**src/rtl/expr_arbiter.sv**
```systemverilog
`default_nettype none
// ============================================================================
//  Module      : expr_arbiter
//  Description : Shares one arithmetic-expression checker between two
//                character requesters. A requester is granted for a whole
//                expression (terminated by ';'), round-robin when both ask.
//                The checker accepts digit ((+|*) digit)* and reports the
//                owner id, well-formedness and saturating length.
//  Ports       : clk            - clock, rising edge
//                clr            - synchronous active-high reset
//                reqN_valid     - requester N presents a character
//                reqN_char[7:0] - requester N ASCII character
//                reqN_ready     - requester N character accepted this cycle
//                res_valid      - one-cycle result strobe
//                res_id         - requester that owned the expression
//                res_ok         - expression well formed
//                res_len[7:0]   - non-terminator character count, saturating
//  Revision    : 1.0 - initial release
// ============================================================================
module expr_arbiter (
  input  logic       clk,
  input  logic       clr,
  input  logic       req0_valid,
  input  logic [7:0] req0_char,
  output logic       req0_ready,
  input  logic       req1_valid,
  input  logic [7:0] req1_char,
  output logic       req1_ready,
  output logic       res_valid,
  output logic       res_id,
  output logic       res_ok,
  output logic [7:0] res_len
);

  localparam logic [7:0] C_TERM    = 8'h3B;  // ';'
  localparam logic [7:0] C_PLUS    = 8'h2B;  // '+'
  localparam logic [7:0] C_STAR    = 8'h2A;  // '*'
  localparam logic [7:0] C_ZERO    = 8'h30;  // '0'
  localparam logic [7:0] C_NINE    = 8'h39;  // '9'
  localparam logic [7:0] C_LEN_MAX = 8'hFF;

  typedef enum logic [1:0] {
    S_IDLE   = 2'd0,
    S_BUSY   = 2'd1,
    S_REPORT = 2'd2
  } state_t;

  typedef enum logic [1:0] {
    K_EMPTY = 2'd0,
    K_NUM   = 2'd1,
    K_OP    = 2'd2,
    K_ERR   = 2'd3
  } chk_t;

  state_t     state_q, state_d;
  logic       prio_q, prio_d;
  logic       gnt_q, gnt_d;
  chk_t       chk_q, chk_d;
  logic [7:0] len_q, len_d;
  logic       res_id_q, res_id_d;
  logic       res_ok_q, res_ok_d;
  logic [7:0] res_len_q, res_len_d;

  logic       w_sel_valid;
  logic [7:0] w_sel_char;
  logic       w_busy_ready;
  logic       w_xfer;
  logic       w_gnt_new;

  function automatic chk_t chk_next(input chk_t cur, input logic [7:0] ch);
    logic is_digit;
    logic is_op;
    chk_t nxt;
    is_digit = (ch >= C_ZERO) && (ch <= C_NINE);
    is_op    = (ch == C_PLUS) || (ch == C_STAR);
    nxt      = K_ERR;
    case (cur)
      K_EMPTY: nxt = is_digit ? K_NUM : K_ERR;
      K_NUM:   nxt = is_op    ? K_OP  : K_ERR;
      K_OP:    nxt = is_digit ? K_NUM : K_ERR;
      default: nxt = K_ERR;
    endcase
    return nxt;
  endfunction

  // Only the granted requester is looked at; the other is left untouched.
  assign w_sel_valid  = gnt_q ? req1_valid : req0_valid;
  assign w_sel_char   = gnt_q ? req1_char  : req0_char;
  // Ready is suppressed during clr so nothing transfers on a reset edge.
  assign w_busy_ready = (state_q == S_BUSY) && !clr;
  assign w_xfer       = w_busy_ready && w_sel_valid;
  // Contention goes to prio; a lone requester simply wins.
  assign w_gnt_new    = (req0_valid && req1_valid) ? prio_q : req1_valid;

  always_comb begin
    state_d    = state_q;
    prio_d     = prio_q;
    gnt_d      = gnt_q;
    chk_d      = chk_q;
    len_d      = len_q;
    res_id_d   = res_id_q;
    res_ok_d   = res_ok_q;
    res_len_d  = res_len_q;
    req0_ready = 1'b0;
    req1_ready = 1'b0;
    res_valid  = 1'b0;

    case (state_q)
      S_IDLE: begin
        if (req0_valid || req1_valid) begin
          gnt_d   = w_gnt_new;
          // The loser of this round (or the idle one) is favoured next time.
          prio_d  = ~w_gnt_new;
          state_d = S_BUSY;
        end
      end

      S_BUSY: begin
        req0_ready = w_busy_ready && !gnt_q;
        req1_ready = w_busy_ready &&  gnt_q;
        if (w_xfer) begin
          if (w_sel_char == C_TERM) begin
            res_id_d  = gnt_q;
            res_ok_d  = (chk_q == K_NUM);
            res_len_d = len_q;
            state_d   = S_REPORT;
          end else begin
            chk_d = chk_next(chk_q, w_sel_char);
            if (len_q != C_LEN_MAX) begin
              len_d = len_q + 8'd1;
            end
          end
        end
      end

      S_REPORT: begin
        res_valid = 1'b1;
        chk_d     = K_EMPTY;
        len_d     = 8'd0;
        state_d   = S_IDLE;
      end

      default: begin
        state_d = S_IDLE;
      end
    endcase
  end

  always_ff @(posedge clk) begin
    if (clr) begin
      state_q   <= S_IDLE;
      prio_q    <= 1'b0;
      gnt_q     <= 1'b0;
      chk_q     <= K_EMPTY;
      len_q     <= 8'd0;
      res_id_q  <= 1'b0;
      res_ok_q  <= 1'b0;
      res_len_q <= 8'd0;
    end else begin
      state_q   <= state_d;
      prio_q    <= prio_d;
      gnt_q     <= gnt_d;
      chk_q     <= chk_d;
      len_q     <= len_d;
      res_id_q  <= res_id_d;
      res_ok_q  <= res_ok_d;
      res_len_q <= res_len_d;
    end
  end

  assign res_id  = res_id_q;
  assign res_ok  = res_ok_q;
  assign res_len = res_len_q;

endmodule
`default_nettype wire
```
**config.mk**
```make
export PLATFORM = asap7
export DESIGN_NAME = expr_arbiter
export DESIGN_NICKNAME = d
export VERILOG_FILES = /design/src/rtl/expr_arbiter.sv
export SDC_FILE = /design/constraint.sdc
export NUM_CORES = 1
export LEC_CHECK = 0
export ABC_AREA = 1
export BUFFER_PORTS_ARGS = -buffer_cell BUFx2_ASAP7_75t_R
export CAP_MARGIN = 5
export CORE_MARGIN = 1
export CORE_UTILIZATION = 57
export CORNER = TC
export DETAILED_ROUTE_END_ITERATION = 8
export PLACE_DENSITY_LB_ADDON = 0.25
export SLEW_MARGIN = 40
export SYNTH_ARGS = -nofsm -noshare
export SYNTH_HDL_FRONTEND = slang
export SYNTH_SLANG_ARGS = --single-unit
```
**constraint.sdc**
```tcl
# times in ps, capacitances in fF
create_clock -name clk -period 360 [get_ports clk]
set_input_delay 36 -clock clk [delete_from_list [all_inputs] [get_ports clk]]
set_output_delay 36 -clock clk [all_outputs]
set_load 0.5 [all_outputs]
```
# == Word-level counts from Yosys, hierarchy flattened ==
# Cells that the tools add are included.
# word_totals
regBits,24
inputBits,20
output_inout_bits,13
word_cells,64
# classes
addsub,1
magnitude_cmp,2
eq_ne,13
mux,20
n_bitwise,1
reduce_logical,19
# ops
operator,count
$mux 8,4
$eq 8x6->1 const B,3
$pmux 8 s2,1
$mux 2,6
$pmux 2 s2,3
$reduce_and 3->1,3
$add 8x1->8 const B,1
$ge 8x6->1 const B,1
$le 8x6->1 const B,1
$ne 8x8->1 const B,1
$logic_and 1x1->1,6
$mux 1,6
$ne 2x2->1 const B,3
$eq 2x1->1 const B,2
$eq 2x2->1 const B,2
$logic_not 2->1,2
$ne 2x1->1 const B,2
$reduce_and 4->1,1
$logic_not 1->1,2
$logic_or 1x1->1,2
$reduce_and 2->1,1
$reduce_bool 2->1,1
$reduce_or 2->1,1
$not 1->1,1

# == Logic depth before layout (Yosys ltp) ==
# logic_depth
depth_word,8
mapped_depth,11
ltp_nobuf,9

# == Least setup slack after synthesis ==
# OpenSTA, ideal clock, no wires.
# synth_path
path_kind,flip-flop to flip-flop
from,register len_q[1]
to,register len_q[1]
setup_ps,21.5
t_arrival_ps,248.2
required_time_ps,338.5
setup_slack_ps,90.3
path_stages_with_launch,9
n_path_buf,0
synth_period_minus_slack_ps,269.7
cell_sequence,DFFHQNx1 NOR2x2 NAND2x2 NOR2x1 NAND2x1 NOR2x1 NAND3x1 NAND3x1 AOI21x1
# synth_between
elab_chain_cells,5
word_cells_on_any_way,8
classes_between,add/sub: 1; eq/ne: 2; mux: 4; reduce/logical: 1
# synth_lines
element,line_no,text
"start, declared",59,"logic [7:0] len_q, len_d;"
"start signal, assigned",164,len_q <= len_d;
$add 8x1->8,130,len_d = len_q + 8'd1;
$mux 8,129,if (len_q != C_LEN_MAX) begin
$mux 8,122,if (w_sel_char == C_TERM) begin
$mux 8,121,if (w_xfer) begin
$pmux 8 s2,108,case (state_q)
# Several ways; a longest one is shown, not always the timed one. The select of a mux whose other input is x is not followed.
# A chain may end at the register's enable or synchronous reset.

# == Worst setup path after layout ==
# layout_path
from,register gnt_q
to,"register res_len_q[0], in the netlist res_len[0]"
# layout_between
elab_chain_cells,3
word_cells_on_any_way,5
classes_between,eq/ne: 1; mux: 2; reduce/logical: 2
# layout_lines
element,line_no,text
"start, declared",57,"logic gnt_q, gnt_d;"
"start signal, assigned",162,gnt_q <= gnt_d;
$mux 8 / $mux 1 (equally long branches),"88, 87",
$eq 8x6->1 / $logic_and 1x1->1 (equally long branches),"122, 91",
$reduce_and 3->1 (no line) *,--,
"end signal, assigned",167,res_len_q <= res_len_d;
"end, declared",62,"logic [7:0] res_len_q, res_len_d;"
# Mark *: on every way between the ends. The rest lies on a longest branch, timed or not.

==> results.yml <==
cts:
  cts_tree: "built"
  numCtsBuffers: 3
  ctsHoldBuffers: 0
  htreeDepth: 1
  ctsRootBufferMaster: "BUFx2"
  post-cts-setup-buffers: 0
  clkLatencyLatePin_ps: 51
  clk_path_buf_depth: 2
  clk_pin_slew_worst_paths_ps: 43
  cts.sinks: 24
detailed_routing:
  ant_nets: 0
  routed-via-count: 1705
  avgViaCountPerCell: 5.90
  remaining_drc_errors: 0
  drt_iter0_markers: 23
  drt-total-wl_um: 396
  avgRoutedWirePerCell_um: 1.37
  drtPass1Iterations: 3
place:
  post-place-ws_ps: 18.2
  dp.cells: 285
  dp_hpwl_um: 324
  port_buffers: 32
  gp_congestion: 0.490
timing:
  slew_headroom_pct: 71.2
  fin_crit_ps: 338
  fin_skew_ps: 4.50
  setup_slack_ps: 21.6
  rsz0062_at_grt: "no"
  min_period_over_period_pct: 94.0
  setup_viol: 0
  fmaxAchievable_mhz: 2960
  hold_violations: 0
  slew_viol_final: 0
  tightest_slew_ps: 92.2
  fin_tns_setup_ps: 0
cells_and_area:
  final_util_pct: 66.8
  fillers: 245
  nets: 262
  final_cell_mix: "BUFx2 (35), INVx1 (31), NAND2x1 (29)"
  drive_gt1_share_pct: 28.2
  fin_cells: 289
  area_growth_pct: 14.0
  final_common_cell: "BUFx2"
  antenna_cells: 0
critical_path:
  endpoint_kind: "flip-flop"
  path_max_fanout: 12
  critPathLaunch: "gnt_q$_SDFFE_PP0P_"
  reg2reg_from: "gnt_q$_SDFFE_PP0P_"
  start_kind: "flip-flop"
  crit_arrival_ps: 374
  critPathRequiredTime_ps: 396
  critPathKind: "reg2reg"
job:
  max_cap_violations: 0
power:
  leakagePower_nw: 24.2
  p_per_area_nw_per_um2: 5540
  power.total_mw: 0.157
  peakVddDrop_uv: 1720
synthesis:
  synth_ff_type: "DFFHQNx1"
  ys_async_sr_fraction_pct: 0
  yosysUniqueCellTypes: 27
  synth_nets: 228
  syn_inst: 208
  yosysSeqAreaShare_pct: 28.2
  yosysWarningCount: 1
  syn_area_per_cell_sq_um: 0.119
  syn_area_sq_um: 24.8
  ys_seq_elements: 24
die:
  die_h_um: 8.60
  io_pins: 33
  dieArea_sq_um: 73.9
  core_area_sq_um: 42.3
  row_count: 24
  initial_utilization_pct: 58.6
  die_w_um: 8.60
worst_hold_path:
  holdCritStartpoint: "req0_valid"
  min_path_type: "in2reg"
global_routing:
  grt_pass1_wl_um: 681
  grt_start_max_net_pins: 22
  grt_util_all_layers_pct: 6.91
  overflow: 0
  grt_pass1_vias: 1649
status:
  status: "complete, no violations"
## synthesized netlist by cell type (2+ instances only)
master | instances | area share (%)
AND2x2 | 5 | 1.8
AND3x1 | 5 | 1.8
AND4x1 | 2 | 0.82
AO21x1 | 14 | 4.9
AOI21x1 | 23 | 11
AOI22x1 | 2 | 1.2
BUFx2 | 3 | 0.88
BUFx6f | 3 | 1.8
DFFHQNx1 | 24 | 28
INVx1 | 31 | 5.5
INVx2 | 2 | 0.47
NAND2x1 | 29 | 10
NAND2x2 | 6 | 3.5
NAND3x1 | 10 | 6.5
NOR2x1 | 16 | 5.6
NOR2x2 | 2 | 1.2
NOR3x1 | 2 | 1.3
OA21x2 | 5 | 2.1
OAI21x1 | 12 | 5.6
OR2x2 | 2 | 0.71
OR3x1 | 3 | 1.1
XOR2x2 | 2 | 1.3
## kinds of logic (layout without fill, tap and decap cells)
| logic type | Yosys count | after routing | share of synthesized area (%) |
|---|---|---|---|
| AO/OA/AOI/OAI | 58 | 58 | 25.6 |
| flip-flops | 24 | 24 | 28.2 |
| buffers and inverters | 42 | 75 | 10.4 |
| XOR/XNOR | 2 | 2 | 1.29 |
| AND/OR/NAND/NOR | 82 | 82 | 34.5 |
## final timing paths
check | end | slack [ps] | cells past startpoint
max | res_len[0]$_SDFFE_PP0P_ | 22 | 8
min | gnt_q$_SDFFE_PP0P_ | 16 | 3
max reg2reg | res_len[0]$_SDFFE_PP0P_ | 22 | 8
min reg2reg | res_len[4]$_SDFFE_PP0P_ | 57 | 1
## critical path, cell delays in order, from the launching register on
cell,delay [ps]
DFFHQNx2,91
BUFx3,38
NAND2x1,25
NAND2x1,13
NAND2x1,15
NOR2x1,20
NAND3x1,52
INVx2,44
AOI21x1,20
## flip-flops by register name, summed over array words and instances, names as in the netlist
register,count
len_q,8
res_len,8
chk_q,2
state_q,2
gnt_q,1
prio_q,1
res_id,1
res_ok,1
## stage by stage
| stage | area (sq um) | hold slack (ps) |
|---|---|---|
| after floorplan | 24.8 | 45.2 |
| after global placement | 28.0 | 59.3 |
| after detailed placement | 28.0 | 59.9 |
| after CTS | 28.3 | 13.5 |
| after global routing | 28.3 | 14.0 |
| final | 28.3 | 15.6 |
## final cells by class
cell class              count  area [sq um]  area share (%)
multi-input cells         142          15.2            53.8
clock buffers               3         0.219           0.774
repair buffers             37          2.77            9.80
inverters                  34          1.57            5.57
well taps                  48          1.40            4.95
clock inverters             1        0.0729           0.258
flip-flops and latches     24          7.01            24.8
## what timing repair did
item,4_1_cts,5_1_grt
hold endpoints to repair,0,0
gates resized for setup,0,1
setup endpoints to repair,0,1
## routing by layer
| layer | wire (um) | track usage, % | share of wire [%] | vias up |
|---|---|---|---|---|
| M6 | 0 | 0 | 0 | 0 |
| M4 | 24 | 2.14 | 6.1 | 26 |
| M1 | - | - | - | 733 |
| M2 | 171 | 16.3 | 43 | 879 |
| M3 | 177 | 12.5 | 45 | 67 |
| M7 | 0 | 0 | 0 | - |
| M5 | 22 | 2.64 | 5.6 | 0 |
## power by group
part           switching, mW  internal [mW]
Clock                 0.0253        0.00988
Sequential           0.00283         0.0811
Combinational         0.0225         0.0151
(Power assumes the default switching activity.)
